<file path="src/rtl/hera_prog_loader_if.sv">
// Byte-stream input and instruction-memory/core-control outputs of the program loader.
interface hera_prog_loader_if #(
  parameter int ADDR_W = 8
);
  logic              in_valid;
  logic [7:0]        in_data;
  logic              in_ready;
  logic              imem_we;
  logic [ADDR_W-1:0] imem_addr;
  logic [15:0]       imem_wdata;
  logic              core_rst;
  logic              load_done;
  logic              load_err;

  modport master (
    output in_valid, in_data,
    input  in_ready, imem_we, imem_addr, imem_wdata, core_rst, load_done, load_err
  );

  modport slave (
    input  in_valid, in_data,
    output in_ready, imem_we, imem_addr, imem_wdata, core_rst, load_done, load_err
  );
endinterface

</file>
<file path="src/rtl/hera_prog_loader.sv">
// Boot loader: parses A5/len/words/csum frames into imem writes, then releases the core.
// Latency: write registered one edge after DATA_LO accept; core release BOOT_HOLD+1 edges after good CSUM.
// Backpressure: in_ready high from IDLE through CSUM, low once booting; in_valid gaps simply stall the FSM.
module hera_prog_loader #(
  parameter int ADDR_W    = 8,
  parameter int BOOT_HOLD = 4
) (
  input  logic              clk,
  input  logic              rst,
  hera_prog_loader_if.slave bus
);
  typedef enum logic [2:0] {
    S_IDLE, S_LEN_HI, S_LEN_LO, S_DATA_HI, S_DATA_LO, S_CSUM, S_HOLD, S_RUN
  } state_t;

  localparam int          IW        = ADDR_W + 1;
  localparam int          HW        = $clog2(BOOT_HOLD + 1);
  localparam logic [16:0] MAX_WORDS = 17'(1) << ADDR_W;

  state_t            state, state_nxt;
  logic [7:0]        sum, len_hi, hi_byte;
  logic [IW-1:0]     idx, len;
  logic [HW-1:0]     hold_cnt;
  logic              ready_q, we_q, err_q;
  logic [ADDR_W-1:0] addr_q;
  logic [15:0]       wdata_q;

  logic              accept, set_err, clr_err, wr;
  logic [16:0]       len_word;
  logic              len_bad;
  logic [IW-1:0]     idx_inc;
  logic              hold_done;

  assign accept    = bus.in_valid && ready_q;
  assign len_word  = {1'b0, len_hi, bus.in_data};
  assign len_bad   = (len_word == 17'd0) || (len_word > MAX_WORDS);
  assign idx_inc   = idx + IW'(1);
  assign hold_done = (hold_cnt == HW'(BOOT_HOLD));

  always_comb begin
    state_nxt = state;
    set_err   = 1'b0;
    clr_err   = 1'b0;
    wr        = 1'b0;
    case (state)
      S_IDLE: begin
        if (accept && bus.in_data == 8'hA5) begin
          state_nxt = S_LEN_HI;
          clr_err   = 1'b1;
        end
      end
      S_LEN_HI: if (accept) state_nxt = S_LEN_LO;
      S_LEN_LO: begin
        if (accept) begin
          if (len_bad) begin
            state_nxt = S_IDLE;
            set_err   = 1'b1;
          end else begin
            state_nxt = S_DATA_HI;
          end
        end
      end
      S_DATA_HI: if (accept) state_nxt = S_DATA_LO;
      S_DATA_LO: begin
        if (accept) begin
          wr        = 1'b1;
          state_nxt = (idx_inc == len) ? S_CSUM : S_DATA_HI;
        end
      end
      S_CSUM: begin
        if (accept) begin
          if (bus.in_data == sum) begin
            state_nxt = S_HOLD;
          end else begin
            state_nxt = S_IDLE;
            set_err   = 1'b1;
          end
        end
      end
      S_HOLD:  if (hold_done) state_nxt = S_RUN;
      S_RUN:   state_nxt = S_RUN;
      default: state_nxt = S_IDLE;
    endcase
  end

  always_ff @(posedge clk or negedge rst) begin
    if (!rst) begin
      state    <= S_IDLE;
      sum      <= '0;
      len_hi   <= '0;
      hi_byte  <= '0;
      idx      <= '0;
      len      <= '0;
      hold_cnt <= '0;
      ready_q  <= 1'b0;
      we_q     <= 1'b0;
      err_q    <= 1'b0;
      addr_q   <= '0;
      wdata_q  <= '0;
    end else begin
      state   <= state_nxt;
      ready_q <= (state_nxt != S_HOLD) && (state_nxt != S_RUN);
      we_q    <= wr;

      if (clr_err)      err_q <= 1'b0;
      else if (set_err) err_q <= 1'b1;

      // Checksum covers LEN_HI through the last data byte; the sync byte restarts it.
      if (state == S_IDLE && clr_err)
        sum <= '0;
      else if (accept && (state == S_LEN_HI || state == S_LEN_LO ||
                          state == S_DATA_HI || state == S_DATA_LO))
        sum <= sum + bus.in_data;

      if (accept && state == S_LEN_HI) len_hi <= bus.in_data;
      if (accept && state == S_LEN_LO && !len_bad) begin
        len <= len_word[IW-1:0];
        idx <= '0;
      end
      if (accept && state == S_DATA_HI) hi_byte <= bus.in_data;
      if (wr) begin
        addr_q  <= idx[ADDR_W-1:0];
        wdata_q <= {hi_byte, bus.in_data};
        idx     <= idx_inc;
      end

      if (state != S_HOLD)  hold_cnt <= '0;
      else if (!hold_done)  hold_cnt <= hold_cnt + HW'(1);
    end
  end

  assign bus.in_ready   = ready_q;
  assign bus.imem_we    = we_q;
  assign bus.imem_addr  = addr_q;
  assign bus.imem_wdata = wdata_q;
  assign bus.core_rst   = (state == S_RUN);
  assign bus.load_done  = (state == S_RUN);
  assign bus.load_err   = err_q;
endmodule
</file>
<file path="src/flat_wrapper.sv">
// flat-port wrapper written by rule: the top's interface ports become plain ports
module hera_prog_loader_flat 
#(
  parameter int ADDR_W    = 8,
  parameter int BOOT_HOLD = 4
)
  (clk, rst, bus_in_valid, bus_in_data, bus_in_ready, bus_imem_we, bus_imem_addr, bus_imem_wdata, bus_core_rst, bus_load_done, bus_load_err);
  hera_prog_loader_if #(.ADDR_W(ADDR_W)) bus_i ();
  input  logic clk;
  input  logic rst;
  input wire logic [$bits(bus_i.in_valid)-1:0] bus_in_valid;
  input wire logic [$bits(bus_i.in_data)-1:0] bus_in_data;
  output wire logic [$bits(bus_i.in_ready)-1:0] bus_in_ready;
  output wire logic [$bits(bus_i.imem_we)-1:0] bus_imem_we;
  output wire logic [$bits(bus_i.imem_addr)-1:0] bus_imem_addr;
  output wire logic [$bits(bus_i.imem_wdata)-1:0] bus_imem_wdata;
  output wire logic [$bits(bus_i.core_rst)-1:0] bus_core_rst;
  output wire logic [$bits(bus_i.load_done)-1:0] bus_load_done;
  output wire logic [$bits(bus_i.load_err)-1:0] bus_load_err;
  assign bus_i.in_valid = bus_in_valid;
  assign bus_i.in_data = bus_in_data;
  assign bus_in_ready = bus_i.in_ready;
  assign bus_imem_we = bus_i.imem_we;
  assign bus_imem_addr = bus_i.imem_addr;
  assign bus_imem_wdata = bus_i.imem_wdata;
  assign bus_core_rst = bus_i.core_rst;
  assign bus_load_done = bus_i.load_done;
  assign bus_load_err = bus_i.load_err;
  hera_prog_loader #(.ADDR_W(ADDR_W), .BOOT_HOLD(BOOT_HOLD)) u_core (.clk(clk), .rst(rst), .bus(bus_i));
endmodule
</file>
<file path="config.mk">
export PLATFORM = ihp-sg13g2
export DESIGN_NAME = hera_prog_loader_flat
export DESIGN_NICKNAME = d
export VERILOG_FILES = /design/src/rtl/hera_prog_loader_if.sv /design/src/rtl/hera_prog_loader.sv /design/src/flat_wrapper.sv
export SDC_FILE = /design/constraint.sdc
export NUM_CORES = 1
export LEC_CHECK = 0
export BUFFER_PORTS_ARGS = -buffer_cell sg13g2_buf_2
export CAP_MARGIN = 20
export CELL_PAD_IN_SITES_DETAIL_PLACEMENT = 1
export CELL_PAD_IN_SITES_GLOBAL_PLACEMENT = 1
export CORE_MARGIN = 20
export CORE_UTILIZATION = 30
export CTS_CLUSTER_DIAMETER = 200
export DETAILED_ROUTE_END_ITERATION = 7
export GPL_TIMING_DRIVEN = 0
export HOLD_SLACK_MARGIN = 0.03
export MAX_ROUTING_LAYER = Metal4
export PLACE_DENSITY = 0.52
export SETUP_SLACK_MARGIN = 0.4
export SLEW_MARGIN = 30
export SYNTH_ARGS = -nofsm -noshare
export SYNTH_HDL_FRONTEND = slang
export SYNTH_SLANG_ARGS = --single-unit
export TNS_END_PERCENT = 10
</file>
<file path="constraint.sdc">
create_clock -name clk -period 2.6 [get_ports clk]
set_clock_uncertainty 0.05 [all_clocks]
set_input_delay 0.39 -clock clk [delete_from_list [all_inputs] [get_ports clk]]
set_output_delay 0.39 -clock clk [all_outputs]
set_load 0.05 [all_outputs]
</file>
<file path="ihp-sg13g2_excerpts/config.mk">
# From ihp-sg13g2/config.mk (excerpt)
# A value set with ?= is a default, which the design's own settings replace.
export DONT_USE_CELLS += \
sg13g2_lgcp_1 \
sg13g2_sighold \
sg13g2_slgcp_1 \
sg13g2_dfrbp_2
export IO_PLACER_V ?= Metal2
export IO_PLACER_H ?= Metal3
export MIN_ROUTING_LAYER    ?= Metal2
export MAX_ROUTING_LAYER    ?= Metal5
</file>
<file path="ihp-sg13g2_excerpts/tech.lef">
# From ihp-sg13g2/lef/sg13g2_tech.lef (excerpt)
LAYER Metal1
  TYPE ROUTING ;
  DIRECTION HORIZONTAL ;
  PITCH 0.42 ;
  WIDTH 0.16 ;
END Metal1
LAYER Metal2
  TYPE ROUTING ;
  DIRECTION VERTICAL ;
  PITCH 0.48 ;
  WIDTH 0.20 ;
END Metal2
LAYER Metal3
  TYPE ROUTING ;
  DIRECTION HORIZONTAL ;
  PITCH 0.42 ;
  WIDTH 0.20 ;
END Metal3
LAYER Metal4
  TYPE ROUTING ;
  DIRECTION VERTICAL ;
  PITCH 0.48 ;
  WIDTH 0.20 ;
END Metal4
LAYER Metal5
  TYPE ROUTING ;
  DIRECTION HORIZONTAL ;
  PITCH 0.42 ;
  WIDTH 0.20 ;
END Metal5
# From ihp-sg13g2/lef/sg13g2_stdcell.lef (excerpt)
SITE CoreSite
  CLASS CORE ;
  SIZE 0.48 BY 3.78 ;
END CoreSite
</file>
<file path="ihp-sg13g2_excerpts/setRC.tcl">
# From ihp-sg13g2/setRC.tcl (excerpt)
# kohm/um and pF/um, for estimates until the routed wires are extracted.
set_layer_rc -layer Metal2 -resistance 2.53519E-03 -capacitance 1.69121E-04
set_layer_rc -layer Metal3 -resistance 1.54329E-03 -capacitance 1.82832E-04
set_layer_rc -layer Metal4 -resistance 6.31424E-04 -capacitance 1.66454E-04
set_layer_rc -layer Metal5 -resistance 6.84051E-04 -capacitance 8.57431E-05
set_wire_rc -signal -resistance 2.07259E-03 -capacitance 1.73072E-04
set_wire_rc -clock -resistance 2.48603E-03 -capacitance 1.44812E-04
</file>
<file path="ihp-sg13g2_excerpts/cells.lib">
/* An excerpt, not the whole library; the values are those that the flow read. It holds, for a
   selection of cell families, the type with the most total area after synthesis (run 1). Some cells
   of the worst setup path after synthesis (run 1) are included. Some of that path's arcs have their
   delay table, with only the index points near the path's slews and loads. Where several tables fit
   an arc's edges, the slowest sets its delay; tables that set no delay on this path are left out.
   Other cells, attributes and tables are omitted. */
/* ihp-sg13g2/lib/sg13g2_stdcell_typ_1p20V_25C.lib */
library (sg13g2_stdcell_typ_1p20V_25C) {
  delay_model : table_lookup;
  capacitive_load_unit (1,pf);
  leakage_power_unit : "1pW";
  time_unit : "1ns";
  voltage_unit : "1V";
  nom_temperature : 25;
  nom_voltage : 1.2;
  operating_conditions (sg13g2_stdcell_typ_1p20V_25C) {
    process : 1;
    temperature : 25;
    voltage : 1.2;
  }
  lu_table_template (TIMING_DELAY_7x7ds1) {
    variable_1 : input_net_transition;
    variable_2 : total_output_net_capacitance;
  }
  cell (sg13g2_buf_4) {
    area : 14.5152;
    pin (X) {
      direction : "output";
      function : "A";
      timing () {
        related_pin : "A";
        timing_sense : positive_unate;
        timing_type : combinational;
        cell_rise (TIMING_DELAY_7x7ds1) {
          index_1 ("0.0966, 0.174");
          index_2 ("0.001, 0.0936");
          values ( \
            "0.112562, 0.189354", \
            "0.142069, 0.221334" \
          );
        }
        cell_fall (TIMING_DELAY_7x7ds1) {
          index_1 ("0.0186, 0.0966, 0.174");
          index_2 ("0.001, 0.0936, 0.156");
          values ( \
            "0.0624446, 0.126646, 0.162059", \
            "0.0998451, 0.165055, 0.200625", \
            "0.124525, 0.191821, 0.227359" \
          );
        }
      }
    }
    pin (A) {
      direction : "input";
      capacitance : 0.00370215;
    }
  }
  cell (sg13g2_dfrbpq_1) {
    area : 48.9888;
    cell_leakage_power : 510.516;
    pin (Q) {
      direction : "output";
      function : "IQ";
    }
    pin (CLK) {
      direction : "input";
      capacitance : 0.00276968;
    }
    pin (D) {
      direction : "input";
      capacitance : 0.00141962;
    }
    pin (RESET_B) {
      direction : "input";
      capacitance : 0.00508666;
    }
    ff (IQ,IQN) {
      clear : "RESET_B'";
      clocked_on : "CLK";
      next_state : "D";
    }
  }
  cell (sg13g2_mux2_1) {
    area : 18.144;
    cell_leakage_power : 246.339;
    pin (X) {
      direction : "output";
      function : "(!S*A0)+(S*A1)";
      timing () {
        related_pin : "S";
        timing_sense : negative_unate;
        timing_type : combinational;
        when : "(A0 * !A1)";
        cell_fall (TIMING_DELAY_7x7ds1) {
          index_1 ("0.0186, 0.0966");
          index_2 ("0.001, 0.0234");
          values ( \
            "0.138607, 0.204684", \
            "0.171992, 0.237997" \
          );
        }
      }
    }
    pin (A0) {
      direction : "input";
      capacitance : 0.00278055;
    }
    pin (A1) {
      direction : "input";
      capacitance : 0.00288461;
    }
    pin (S) {
      direction : "input";
      capacitance : 0.00505031;
    }
  }
  cell (sg13g2_nand2_1) {
    area : 7.2576;
    cell_leakage_power : 81.2456;
    pin (Y) {
      direction : "output";
      function : "!(A*B)";
      timing () {
        related_pin : "A";
        timing_sense : negative_unate;
        timing_type : combinational;
        cell_fall (TIMING_DELAY_7x7ds1) {
          index_1 ("0.0966, 0.174, 0.3294");
          index_2 ("0.001, 0.0234, 0.039");
          values ( \
            "0.0529312, 0.165599, 0.230177", \
            "0.0657727, 0.201198, 0.27019", \
            "0.083334, 0.257155, 0.338092" \
          );
        }
      }
    }
    pin (A) {
      direction : "input";
      capacitance : 0.00288593;
    }
    pin (B) {
      direction : "input";
      capacitance : 0.00297812;
    }
  }
  cell (sg13g2_nor4_2) {
    area : 21.7728;
    pin (Y) {
      direction : "output";
      function : "!(A+B+C+D)";
      timing () {
        related_pin : "B";
        timing_sense : negative_unate;
        timing_type : combinational;
        cell_rise (TIMING_DELAY_7x7ds1) {
          index_1 ("0.0186, 0.0966, 0.174");
          index_2 ("0.001, 0.0468");
          values ( \
            "0.106402, 0.381209", \
            "0.131772, 0.407908", \
            "0.148284, 0.429142" \
          );
        }
      }
    }
    pin (A) {
      direction : "input";
      capacitance : 0.00575888;
    }
    pin (B) {
      direction : "input";
      capacitance : 0.00571716;
    }
    pin (C) {
      direction : "input";
      capacitance : 0.00567206;
    }
    pin (D) {
      direction : "input";
      capacitance : 0.00553397;
    }
  }
  cell (sg13g2_o21ai_1) {
    area : 9.072;
    cell_leakage_power : 126.64;
    pin (Y) {
      direction : "output";
      function : "!((A1+A2)*B1)";
    }
    pin (A1) {
      direction : "input";
      capacitance : 0.00337155;
    }
    pin (A2) {
      direction : "input";
      capacitance : 0.0033406;
    }
    pin (B1) {
      direction : "input";
      capacitance : 0.00320963;
    }
  }
  cell (sg13g2_xnor2_1) {
    area : 14.5152;
    cell_leakage_power : 194.767;
    pin (Y) {
      direction : "output";
      function : "!(A^B)";
      timing () {
        related_pin : "B";
        timing_sense : positive_unate;
        timing_type : combinational;
        when : "A";
        cell_fall (TIMING_DELAY_7x7ds1) {
          index_1 ("0.0186, 0.0966");
          index_2 ("0.001, 0.0234");
          values ( \
            "0.0719399, 0.16319", \
            "0.103958, 0.197621" \
          );
        }
      }
    }
    pin (A) {
      direction : "input";
      capacitance : 0.00562179;
    }
    pin (B) {
      direction : "input";
      capacitance : 0.00508831;
    }
  }
}
</file>
Use of the excerpt's cells after synthesis (run 1)
Cells by type: dfrbpq_1 (count 75, area of all instances 3674.2 um2); mux2_1 (count 50, area of all instances 907.2 um2); o21ai_1 (count 32, area of all instances 290.3 um2); nand2_1 (count 26, area of all instances 188.7 um2); xnor2_1 (count 13, area of all instances 188.7 um2); nor4_2 (count 3, area of all instances 65.3 um2); buf_4 (count 3, area of all instances 43.5 um2); types not in the excerpt (23) (count 157, area of all instances 1572.9 um2); all cells (count 359, area of all instances 6930.9 um2).

Cell delays on the worst setup path before layout (run 1)
OpenSTA, ideal clock, no wires.

Kind: input port to flip-flop. Arrival at the input port: 0.3900 ns.

Arc by arc: buf_4 (pins A to X, edge in and out fall to fall, input transition 0.0000 ns, fanout 10, load 0.0339 pF, cell delay 0.0763 ns, output arrival 0.4663 ns); nor4_2 (pins B to Y, edge in and out fall to rise, input transition 0.0398 ns, fanout 2, load 0.0060 pF, cell delay 0.1436 ns, output arrival 0.6098 ns); nand2_1 (pins A to Y, edge in and out rise to fall, input transition 0.1136 ns, fanout 1, load 0.0051 pF, cell delay 0.0771 ns, output arrival 0.6869 ns); xnor2_1 (pins B to Y, edge in and out fall to fall, input transition 0.0576 ns, fanout 2, load 0.0090 pF, cell delay 0.1210 ns, output arrival 0.8079 ns); nor4_2 (pins B to Y, edge in and out fall to rise, input transition 0.0747 ns, fanout 3, load 0.0126 pF, cell delay 0.1943 ns, output arrival 1.0022 ns); buf_4 (pins A to X, edge in and out rise to rise, input transition 0.1693 ns, fanout 10, load 0.0474 pF, cell delay 0.1799 ns, output arrival 1.1821 ns); mux2_1 (pins S to X, edge in and out rise to fall, input transition 0.0680 ns, fanout 1, load 0.0014 pF, cell delay 0.1610 ns, output arrival 1.3431 ns).

Arrival time: 1.3431 ns. Required time: 2.4275 ns. Slack: 1.0843 ns.

==> out/metrics.yaml, run 1 <==
yosys_most_used_dff: "dfrbpq_1"
crit_required_ps: 2720
p_seq_frac: 0.515
cts_buffers: 17
place_area_um2: 7510
synth_seq_cells: 75
finalNonFillerCells: 451
cts_setup_buffers: 0
internal-power_mw: 2.84
fillers: 1515
htreeDepth: 4
synth_cell_types: 30
port_buffers: 37
ant_nets: 0
vias: 2957
die-height_um: 192
insertion_delay_ps: 310
fmax_mhz: 538
antenna_found_initial: 0
synth.avg_cell_area_um2: 19.3
wire_per_inst_um: 33.4
synth.largest_area_cell: "dfrbpq_1"
finalSetupTns_ps: 0
synth.most_common_cell: "dfrbpq_1"
rsz0062_at_grt: "false"
p_sw_mw: 0.695
tapCellCount: 0
grt_pass1_vias: 3262
slew_violations: 0
yosys-top-cells-area: "dfrbpq_1 (53%), mux2_1 (13%), o21ai_1 (4.2%)"
drv_fanout: 1
finalCritPeriodShare: 0.715
dpl.cell_count: 429
crit_chain: "buf_2 -> buf_4 -> buf_1 -> nor4_1 -> nand2_1 -> xnor2_1 -> nor4_2 -> buf_4 -> buf_1 -> mux2_1"
hpwl_um: 11500
cp-start-kind: "input pin"
post-route-min-period_ps: 1860
total_power_mw: 3.54
rows: 39
violations: "max-fanout violations"
cp.arrival_ps: 1980
cp_max_fo: 8
drt_pre_antenna_iters: 4
powerDensity_nw_per_um2: 427
cts_buffer_depth: 2
cp_slowest_cell: "nor4_2"
cts-root-buf: "buf_8"
grt_pass1_wl_um: 23300
drtIter0Drc: 114
grt_start_max_net_pins: 17
yosys.area.top_type_share: 0.530
grt_overflow: 0
path_delay_family: "buffers and inverters"
nNetsFinal: 459
start_util: 0.310
cts_tree: "built"
io_pins: 40
ys_seq_area_frac: 0.530
ys_warn_count: 1
whs_ps: 235
layout-drive-gt1-share: 0.151
setup_violations: 0
netlist_area_um2: 6930
crit_buf_inv: 5
worstMarginPinSlew_ps: 470
gr-usage-all-layers: 0.0807
path_clk_slew_ps: 30
gp_congestion: 0.590
core_um2: 22400
synthCells: 359
syn-num-nets: 370
drv_cap: 0
ys_top_cells_by_count: "dfrbpq_1 (75), mux2_1 (50), o21ai_1 (32)"
power_frac_comb: 0.112
die-area_um2: 36900
power_frac_clock: 0.373
num_antenna_cells: 0
peakVddDrop_v: 0.00344
vias_per_cell: 6.56
hold_class: "input pin to register"
hold_violations: 0
worst_path_largest_cell_delay_ps: 250
area_growth_syn_to_layout_pct: 19.5
p_sw_frac: 0.196
stdcell_area_um2: 8280
worst_setup_path_end_kind: "register"
postRouteWirelength_um: 15100
drc: 0
hold_buffers: 0
cts_resized: 0
p_leak_nw: 897
path_class: "input pin to register"
slew_headroom: 0.813
outcome: "complete, but fails checks"
clock-sinks: 75
die_w_um: 192
per-stage QoR:
step / utilization / setup slack [ps]
6_report: 0.370 / 742
5_1_grt: 0.370 / 614
4_1_cts: 0.370 / 741
3_5_place_dp: 0.336 / 441
3_3_place_gp: 0.325 / 766
2_1_floorplan: - / 1080
final cells by class:
cell class,count,area [um^2],share of cell area
inverters,9,49.0,0.00591
multi-input cells,253,2970,0.359
plain buffers,22,236,0.0285
clock buffers,17,749,0.0905
repair buffers,70,575,0.0694
clock inverters,5,27.2,0.00329
flip-flops and latches,75,3670,0.444
path summary, 6_finish.rpt:
check                                                         start  slack, ps  cells after the start                                   to
max in group asynchronous                                       rst       1540                      4         u_core.len_hi[4]$_DFFE_PN0P_
worst max-delay path                                 bus_in_data[2]        740                     10            u_core.len[5]$_DFFE_PN0P_
worst min register to register  u_core.bus.imem_addr[0]$_DFFE_PN0P_        250                      2  u_core.bus.imem_addr[0]$_DFFE_PN0P_
worst min-delay path                                 bus_in_data[0]        230                      2            u_core.len[0]$_DFFE_PN0P_
min in group asynchronous                                       rst        340                      2            u_core.idx[5]$_DFFE_PN0P_
worst max register to register            u_core.idx[1]$_DFFE_PN0P_        880                      9            u_core.state[1]$_DFF_PN0_
sequential cells by signal, summed over array words and instances, names as in the netlist:
signal / count
u_core.bus.imem_wdata: 16
u_core.idx: 9
u_core.len: 9
u_core.bus.imem_addr: 8
u_core.hi_byte: 8
u_core.len_hi: 8
u_core.sum: 8
u_core.hold_cnt: 3
u_core.state: 3
u_core.bus.imem_we: 1
u_core.bus.in_ready: 1
u_core.bus.load_err: 1
metal layers:
layer | vias to the layer above | global-route usage | routed length [um]
Metal5 | - | - | 0
Metal1 | 1507 | - | -
Metal2 | 1425 | 0.135 | 7460
Metal3 | 25 | 0.101 | 7460
Metal4 | 0 | 0 | 150
cell families after synthesis:
logic type,synth area share
compound gates,0.0913
xor+xnor,0.0482
buf+inv,0.0411
flops,0.530
mux,0.131
simple gates,0.158
layout by cell type, fill, tap and decap left out, types with 4 or more instances in the layout:
cell type | Yosys | final
dfrbpq_1 | 75 | 75
mux2_1 | 50 | 50
buf_1 | 13 | 46
buf_2 | 3 | 40
o21ai_1 | 32 | 32
nand2_1 | 26 | 26
nor2_1 | 16 | 16
buf_16 | 0 | 16
a21oi_1 | 15 | 15
and2_1 | 14 | 14
inv_1 | 9 | 14
xnor2_1 | 13 | 13
xor2_1 | 10 | 10
nor3_1 | 8 | 8
nand4_1 | 7 | 7
nand3_1 | 7 | 7
nand2b_1 | 7 | 7
nor2b_1 | 6 | 6
a221oi_1 | 6 | 6
a21o_1 | 6 | 6
or2_1 | 5 | 5
buf_8 | 3 | 4
and4_1 | 4 | 4
a22oi_1 | 4 | 4
nor4_1 | 4 | 4
nand3b_1 | 4 | 4
power by group through the flow:
| stage | registers, mW | logic [mW] | clock network, mW |
|---|---|---|---|
| after floorplan | 1.85 | 0.252 | 0 |
| after global placement | 1.83 | 0.376 | 0 |
| after detailed placement | 1.83 | 0.399 | 0 |
| after CTS | 1.82 | 0.401 | 1.35 |
| after global routing | 1.83 | 0.437 | 1.40 |
| final | 1.82 | 0.397 | 1.32 |
(Power assumes the default switching activity.)
==> run 2, diff against run 1 <==
==> constraint.sdc (replaced) <==
create_clock -name clk -period 1.8 [get_ports clk]
set_clock_uncertainty 0.05 [all_clocks]
set_input_delay 0.27 -clock clk [delete_from_list [all_inputs] [get_ports clk]]
set_output_delay 0.27 -clock clk [all_outputs]
set_load 0.05 [all_outputs]
==> run 2 against run 1 <==
Effect of this change:
- the flow still finishes with violations (max-fanout violations)
- register-to-register slack worse by 580 ps
- first-iteration DRC count down 11%
- global-route usage up 0.12 points
- routed wire length up 2.3%
- critical endpoint is now u_core.state[2]$_DFF_PN0_
==> out/metrics.yaml, run 2 (synthesis gave the netlist of run 1 again) <==
outcome: "complete, but fails checks"  # unchanged
violations: "max-fanout violations"  # unchanged
cts_buffer_depth: 2  # unchanged
vias_per_cell: 6.40  # was 6.56
ant_nets: 0  # unchanged
hold_buffers: 0  # unchanged
final_common_cell: "dfrbpq_1"  # unchanged
powerDensity_nw_per_um2: 601  # was 427 nW/um^2
cp.arrival_ps: 1620  # was 1980 ps
post-route-min-period_ps: 1500
layout_common_cells: "dfrbpq_1 (75), buf_2 (53), mux2_1 (50)"  # was dfrbpq_1 (75), mux2_1 (50), buf_1 (46)
drv_cap: 0  # unchanged
rows: 39  # unchanged
slew_violations: 0  # unchanged
finalSetupTns_ps: 0  # unchanged
peakVddDrop_v: 0.00573  # was 0.00344 V
place_area_um2: 7510  # unchanged
area_growth_syn_to_layout_pct: 24.0  # was 19.5%
rsz0062_at_grt: "true"  # was false
p_sw_mw: 1.02  # was 0.695 mW
p_seq_frac: 0.510  # was 0.515
antenna_found_initial: 0  # unchanged
cts_buffers: 17  # unchanged
io_pins: 40  # unchanged
nNetsFinal: 477  # was 459
drc: 0  # unchanged
power_frac_clock: 0.370  # was 0.373
grt_pass1_vias: 3347  # was 3262
port_buffers: 37  # unchanged
stdcell_area_um2: 8590  # was 8280 um^2
tapCellCount: 0  # unchanged
p_leak_nw: 883  # was 897 nW
htreeDepth: 4  # unchanged
path_class: "register to register"  # was input pin to register
finalCritPeriodShare: 0.834
grt_start_max_net_pins: 17  # unchanged
crit_required_ps: 1920  # was 2720 ps
wire_per_inst_um: 32.9  # was 33.4 um
core_um2: 22400  # unchanged
grt_pass1_wl_um: 23700  # was 23300 um
grt_overflow: 0  # unchanged
vias: 3003  # was 2957
die_w_um: 192  # unchanged
insertion_delay_ps: 310  # about the same
hold_violations: 0  # unchanged
ff_latch_area_um2: 3670  # unchanged
layout-drive-gt1-share: 0.198  # was 0.151
drtIter0Drc: 102  # was 114
die-area_um2: 36900  # unchanged
drt_pre_antenna_iters: 4  # unchanged
clock-sinks: 75  # unchanged
start_util: 0.310  # unchanged
die-height_um: 192  # unchanged
multi_input_area_um2: 3000  # was 2970 um^2
cp-start-kind: "register"  # was input pin
fillers: 1507  # was 1515
drv_fanout: 1  # unchanged
cts_tree: "built"  # unchanged
power_frac_comb: 0.120  # was 0.112
gp_congestion: 0.590  # unchanged
cp_max_fo: 4  # was 8
gr-usage-all-layers: 0.0819  # was 0.0807
worst_setup_path_end_kind: "register"  # unchanged
num_antenna_cells: 0  # unchanged
setup_violations: 0  # unchanged
path_clk_slew_ps: 30  # about the same
cts-root-buf: "buf_8"  # unchanged
worstMarginPinSlew_ps: 465  # was 470 ps
fmax_mhz: 666
hpwl_um: 11500  # unchanged
hold_class: "input pin to register"  # unchanged
p_sw_frac: 0.198  # was 0.196
postRouteWirelength_um: 15400  # was 15100 um
largest_register_ffs: 16  # unchanged
internal-power_mw: 4.14  # was 2.84 mW
slew_headroom: 0.815  # was 0.813
-- run 2: layout make-up --
class | count | share of cell area
flip-flops and latches | 75 | 0.428
multi-input cells | 253 | 0.349
repair buffers | 88 | 0.0984
clock buffers | 17 | 0.0872
plain buffers | 22 | 0.0291
inverters | 9 | 0.00570
clock inverters | 5 | 0.00317
-- run 2: worst max-delay path, stage by stage, from the launching register on --
cell      delay [ps]
dfrbpq_1         180
buf_8             80
buf_16            60
and4_1           160
buf_8             80
nand4_1          140
o21ai_1          110
a22oi_1          130
nor4_2           190
nand2b_1         110
a21oi_2           70
-- run 2: timing repair --
item / 4_1_cts / 5_1_grt
pin swaps: 11 / 5
endpoints found under the hold margin: 0 / 0
resized for setup: 30 / 6
setup buffers: 16 / 2
setup endpoints to repair: 60 / 57
-- run 2: power groups by stage --
stage	registers, mW	clock network, mW	logic, mW
after CTS	2.63	1.94	0.604
after detailed placement	2.65	0	0.577
after global placement	2.65	0	0.543
final	2.63	1.91	0.618
after global routing	2.65	2.02	0.676
after floorplan	2.67	0	0.364
-- run 2: layer usage --
| layer | vias up | global-route usage | routed length [um] |
|---|---|---|---|
| Metal4 | 0 | 0 | 56 |
| Metal5 | - | - | 0 |
| Metal1 | 1544 | - | - |
| Metal2 | 1446 | 0.139 | 7890 |
| Metal3 | 13 | 0.101 | 7470 |
-- run 2: path summary, 6_finish.rpt --
kind                                                     start                                   to  slack, ps  cells after the start
max in group asynchronous                                  rst         u_core.len_hi[4]$_DFFE_PN0P_        860                      4
setup reg to reg                     u_core.idx[1]$_DFFE_PN0P_            u_core.state[2]$_DFF_PN0_        300                     10
setup / recovery                     u_core.idx[1]$_DFFE_PN0P_            u_core.state[2]$_DFF_PN0_        300                     10
hold reg to reg            u_core.bus.imem_addr[0]$_DFFE_PN0P_  u_core.bus.imem_addr[0]$_DFFE_PN0P_        250                      2
hold / removal                                  bus_in_data[0]            u_core.len[0]$_DFFE_PN0P_        110                      2
min in group asynchronous                                  rst            u_core.idx[5]$_DFFE_PN0P_        230                      2
-- run 2: per-stage QoR --
stage / cells / util / setup WS (ps) / power (mW) / hold WS (ps)
final: 469 / 0.384 / 298 / 5.16 / 115
after global routing: 469 / 0.384 / 121 / 5.35 / 73.5
after CTS: 467 / 0.382 / 302 / 5.18 / 103
after global placement: 396 / 0.325 / 85.9 / 3.19 / 241
after floorplan: 359 / - / 404 / 3.04 / 225
after detailed placement: 429 / 0.336 / -239 / 3.23 / 247
==> run 3, diff against run 2 <==
--- a/config.mk
+++ b/config.mk
@@ -5,6 +5,7 @@
 export SDC_FILE = /design/constraint.sdc
 export NUM_CORES = 1
 export LEC_CHECK = 0
+export ABC_AREA = 1
 export BUFFER_PORTS_ARGS = -buffer_cell sg13g2_buf_2
 export CAP_MARGIN = 20
 export CELL_PAD_IN_SITES_DETAIL_PLACEMENT = 1
@@ -16,7 +17,7 @@
 export GPL_TIMING_DRIVEN = 0
 export HOLD_SLACK_MARGIN = 0.03
 export MAX_ROUTING_LAYER = Metal4
-export PLACE_DENSITY = 0.52
+export PLACE_DENSITY = 0.54
 export SETUP_SLACK_MARGIN = 0.4
 export SLEW_MARGIN = 30
 export SYNTH_ARGS = -nofsm -noshare
==> constraint.sdc (replaced) <==
create_clock -name clk -period 1.6 [get_ports clk]
set_clock_uncertainty 0.05 [all_clocks]
set_input_delay 0.24 -clock clk [delete_from_list [all_inputs] [get_ports clk]]
set_output_delay 0.24 -clock clk [all_outputs]
set_load 0.05 [all_outputs]
==> run 3 against run 2 <==
Effect of this change:
- the run still ends with max-fanout violations unresolved
- non-clock buffer count is 26 lower
- register-to-register slack worse by 220 ps
- synthesized cell count is 12% higher
- flip-flop and latch count stayed put
- routed wire length is 10% lower
- critical path depth is 5 higher
- critical path type unchanged
- largest power group unchanged
==> out/metrics.yaml, run 3 <==
yosys.area.top_type_share: 0.567  # was 0.530
synth.largest_area_cell: "dfrbpq_1"  # unchanged
start_util: 0.308  # was 0.310
grt_start_max_net_pins: 17  # unchanged
core_um2: 21000  # was 22400 um^2
rsz0062_at_grt: "true"  # unchanged
hold_depth: 3  # was 2
vias_per_cell: 5.86  # was 6.40
cts_tree: "built"  # unchanged
synth_cell_types: 25  # was 30
cts_buffer_depth: 2  # unchanged
cp_max_fo: 5  # was 4
use_metal3: 0.0950  # was 0.101
synth.avg_cell_area_um2: 16.1  # was 19.3 um^2
io_pins: 40  # unchanged
area_growth_syn_to_layout_pct: 31.3  # was 24.0%
largest_register_ffs: 16  # unchanged
slew_headroom: 0.895  # was 0.815
outcome: "complete, but fails checks"  # unchanged
grt_overflow: 0  # unchanged
slew_violations: 0  # unchanged
nNetsFinal: 507  # was 477
cp-start-kind: "register"  # unchanged
yosys-top-cells-area: "dfrbpq_1 (57%), nand2_1 (11%), o21ai_1 (6.0%)"  # was dfrbpq_1 (53%), mux2_1 (13%), o21ai_1 (4.2%)
netlist_area_um2: 6480  # was 6930 um^2
grt_pass1_vias: 3277  # was 3347
cp.arrival_ps: 1630  # was 1620 ps
wl_metal3_um: 6150  # was 7470 um
violations: "max-fanout violations"  # unchanged
ant_nets: 0  # unchanged
use_metal4: 0  # unchanged
port_buffers: 39  # was 37
final_common_cell: "nand2_1"  # was dfrbpq_1
syn-num-nets: 414  # was 370
crit_chain: "buf_8 -> nand2_2 -> nor3_2 -> nand3_1 -> nor2b_2 -> nand2_2 -> nand2_2 -> nand3_1 -> nand2_1 -> nand3_1 -> nand2_2 -> nand2_2 -> nand2_2 -> nand2_2 -> a21oi_2"  # was buf_8 -> buf_16 -> and4_1 -> buf_8 -> nand4_1 -> o21ai_1 -> a22oi_1 -> nor4_2 -> nand2b_1 -> a21oi_2
setup_violations: 0  # unchanged
path_clk_slew_ps: 30  # about the same
peakVddDrop_v: 0.00638  # was 0.00573 V
cp_slowest_cell: "dfrbpq_2"  # was nor4_2
reg2reg_to: "u_core.bus.in_ready$_DFF_PN0_"  # was u_core.state[2]$_DFF_PN0_
tapCellCount: 0  # unchanged
finalCritPeriodShare: 0.948  # was 0.834
post-route-min-period_ps: 1520  # was 1500 ps
path_delay_family: "simple AND/OR/NAND/NOR gates"  # unchanged
finalNonFillerCells: 499  # was 469
clock-sinks: 75  # unchanged
p_leak_nw: 801  # was 883 nW
die-area_um2: 34900  # was 36900 um^2
htreeDepth: 4  # unchanged
synth_seq_cells: 75  # unchanged
die_w_um: 187  # was 192 um
utilization: 0.404  # was 0.384
hold_violations: 0  # unchanged
drc: 0  # unchanged
stdcell_area_um2: 8500  # was 8590 um^2
layout-drive-gt1-share: 0.283  # was 0.198
yosys_most_used_dff: "dfrbpq_1"  # unchanged
gp_congestion: 0.595  # was 0.590
crit_required_ps: 1710  # was 1920 ps
hpwl_um: 10400  # was 11500 um
worst_setup_path_end_kind: "register"  # unchanged
synthCells: 403  # was 359
place_area_um2: 6990  # was 7510 um^2
synth.most_common_cell: "nand2_1"  # was dfrbpq_1
drv_fanout: 1  # unchanged
die-height_um: 187  # was 192 um
ys_warn_count: 1  # unchanged
cts_buffers: 17  # unchanged
hp-start: "bus_in_data[3]"  # was bus_in_data[0]
worstMarginPinSlew_ps: 263  # was 465 ps
drv_cap: 0  # unchanged
r2r_setup_slack_ps: 80  # was 300 ps
total_power_mw: 4.77  # was 5.16 mW
drt_pre_antenna_iters: 4  # unchanged
metal2_usage: 0.133  # was 0.139
cts-root-buf: "buf_8"  # unchanged
num_antenna_cells: 0  # unchanged
worst-r2r-cell-count: 15  # was 10
fillers: 1443  # was 1507
powerDensity_nw_per_um2: 561  # was 601 nW/um^2
wl_metal2_um: 7720  # was 7890 um
crit_buf_inv: 1  # was 3
grt_pass1_wl_um: 21500  # was 23700 um
ys_top_cells_by_count: "nand2_1 (100), dfrbpq_1 (75), o21ai_1 (43)"  # was dfrbpq_1 (75), mux2_1 (50), o21ai_1 (32)
pre_cts_slack_ps: -353  # was -239 ps
dpl.cell_count: 464  # was 429
layout_common_cells: "nand2_1 (76), dfrbpq_1 (71), o21ai_1 (43)"  # was dfrbpq_1 (75), buf_2 (53), mux2_1 (50)
critPathMostFrequentCell: "nand2_2"  # was buf_8
hold_class: "input pin to register"  # unchanged
postRouteWirelength_um: 13900  # was 15400 um
rr_startpoint: "u_core.idx[0]$_DFFE_PN0P_"  # was u_core.idx[1]$_DFFE_PN0P_
fmax_mhz: 659  # was 666 MHz
busiest_layer: "Metal2"  # unchanged
insertion_delay_ps: 300  # was 310 ps
wire_per_inst_um: 27.8  # was 32.9 um
hold_path_end: "u_core.bus.imem_wdata[3]$_DFFE_PN0P_"  # was u_core.len[0]$_DFFE_PN0P_
antenna_found_initial: 0  # unchanged
path_class: "register to register"  # unchanged
wl_metal4_um: 4  # was 56 um
worst_slack_ps: 83.1  # was 298 ps
worst_path_largest_cell_delay_ps: 190  # about the same
ys_seq_area_frac: 0.567  # was 0.530
gr-usage-all-layers: 0.0778  # was 0.0819
drtIter0Drc: 96  # was 102
vias: 2923  # was 3003
rows: 38  # was 39
## run 3: changes by cell type after synthesis, sizes merged, moves of 12 or more
cell,change
and2,-13
inv,+31
nand2,+83
mux2,-42
nor2,+21
buf,-12
## run 3: kinds of logic (layout without fill, tap and decap cells)
group	count (synthesis)	count (layout)	share of synthesized area
xor gates and xnor gates	14	14	0.0314
and+or+nand+nor	188	188	0.233
muxes	8	8	0.0224
AOI/OAI and AO/OA	68	68	0.0981
buffers and inverters	50	146	0.0476
DFF	75	75	0.567
## run 3: area by class of cell
class	count	area, um^2	area share
timing repair buffer	74	925	0.109
clock inverter	5	27.2	0.00320
sequential	75	3680	0.433
inverter	40	357	0.0420
buffer	10	134	0.0158
multi-input combinational	278	2630	0.309
clock buffer	17	749	0.0882
## run 3: timing repair
item | in CTS | in global routing
endpoints found under the setup margin | 69 | 61
hold buffers | 0 | 0
gates resized for setup | 23 | 95
setup buffers | 11 | 2
pin swaps | 6 | 21
## run 3: worst max path at each step
stage                              startpoint  slack (ps)  cells after the start                             to
floorplan           u_core.idx[0]$_DFFE_PN0P_         260                     13  u_core.bus.in_ready$_DFF_PN0_
global placement               bus_in_data[1]        -210                     13  u_core.bus.in_ready$_DFF_PN0_
detailed placement             bus_in_data[1]        -350                     14  u_core.bus.in_ready$_DFF_PN0_
CTS                 u_core.idx[0]$_DFFE_PN0P_          60                     15  u_core.bus.in_ready$_DFF_PN0_
global route        u_core.idx[0]$_DFFE_PN0P_        -110                     14  u_core.bus.in_ready$_DFF_PN0_
finish              u_core.idx[0]$_DFFE_PN0P_          80                     15  u_core.bus.in_ready$_DFF_PN0_
## run 3: routing by layer
layer | part of all wire | vias up
Metal1 | - | 1575
Metal2 | 0.56 | 1342
Metal3 | 0.44 | 6
Metal4 | 0.00029 | 0
Metal5 | 0 | -
## run 3: tightest hold or removal path, cell delays in order
cell and delay (ps):
buf_16 70, inv_16 30, a21oi_1 40
## run 3: report_power, final
group / internal, mW / switching, mW
Combinational: 0.0398 / 0.0663
Sequential: 2.52 / 0
Clock: 1.50 / 0.645
## run 3: stage by stage
stage                     hold WS [ps]  TNS [ps]
after detailed placement           217     -6870
after floorplan                    198         0
after global routing              32.5      -145
final                             66.0         0
after global placement             211     -2030
after CTS                          169         0
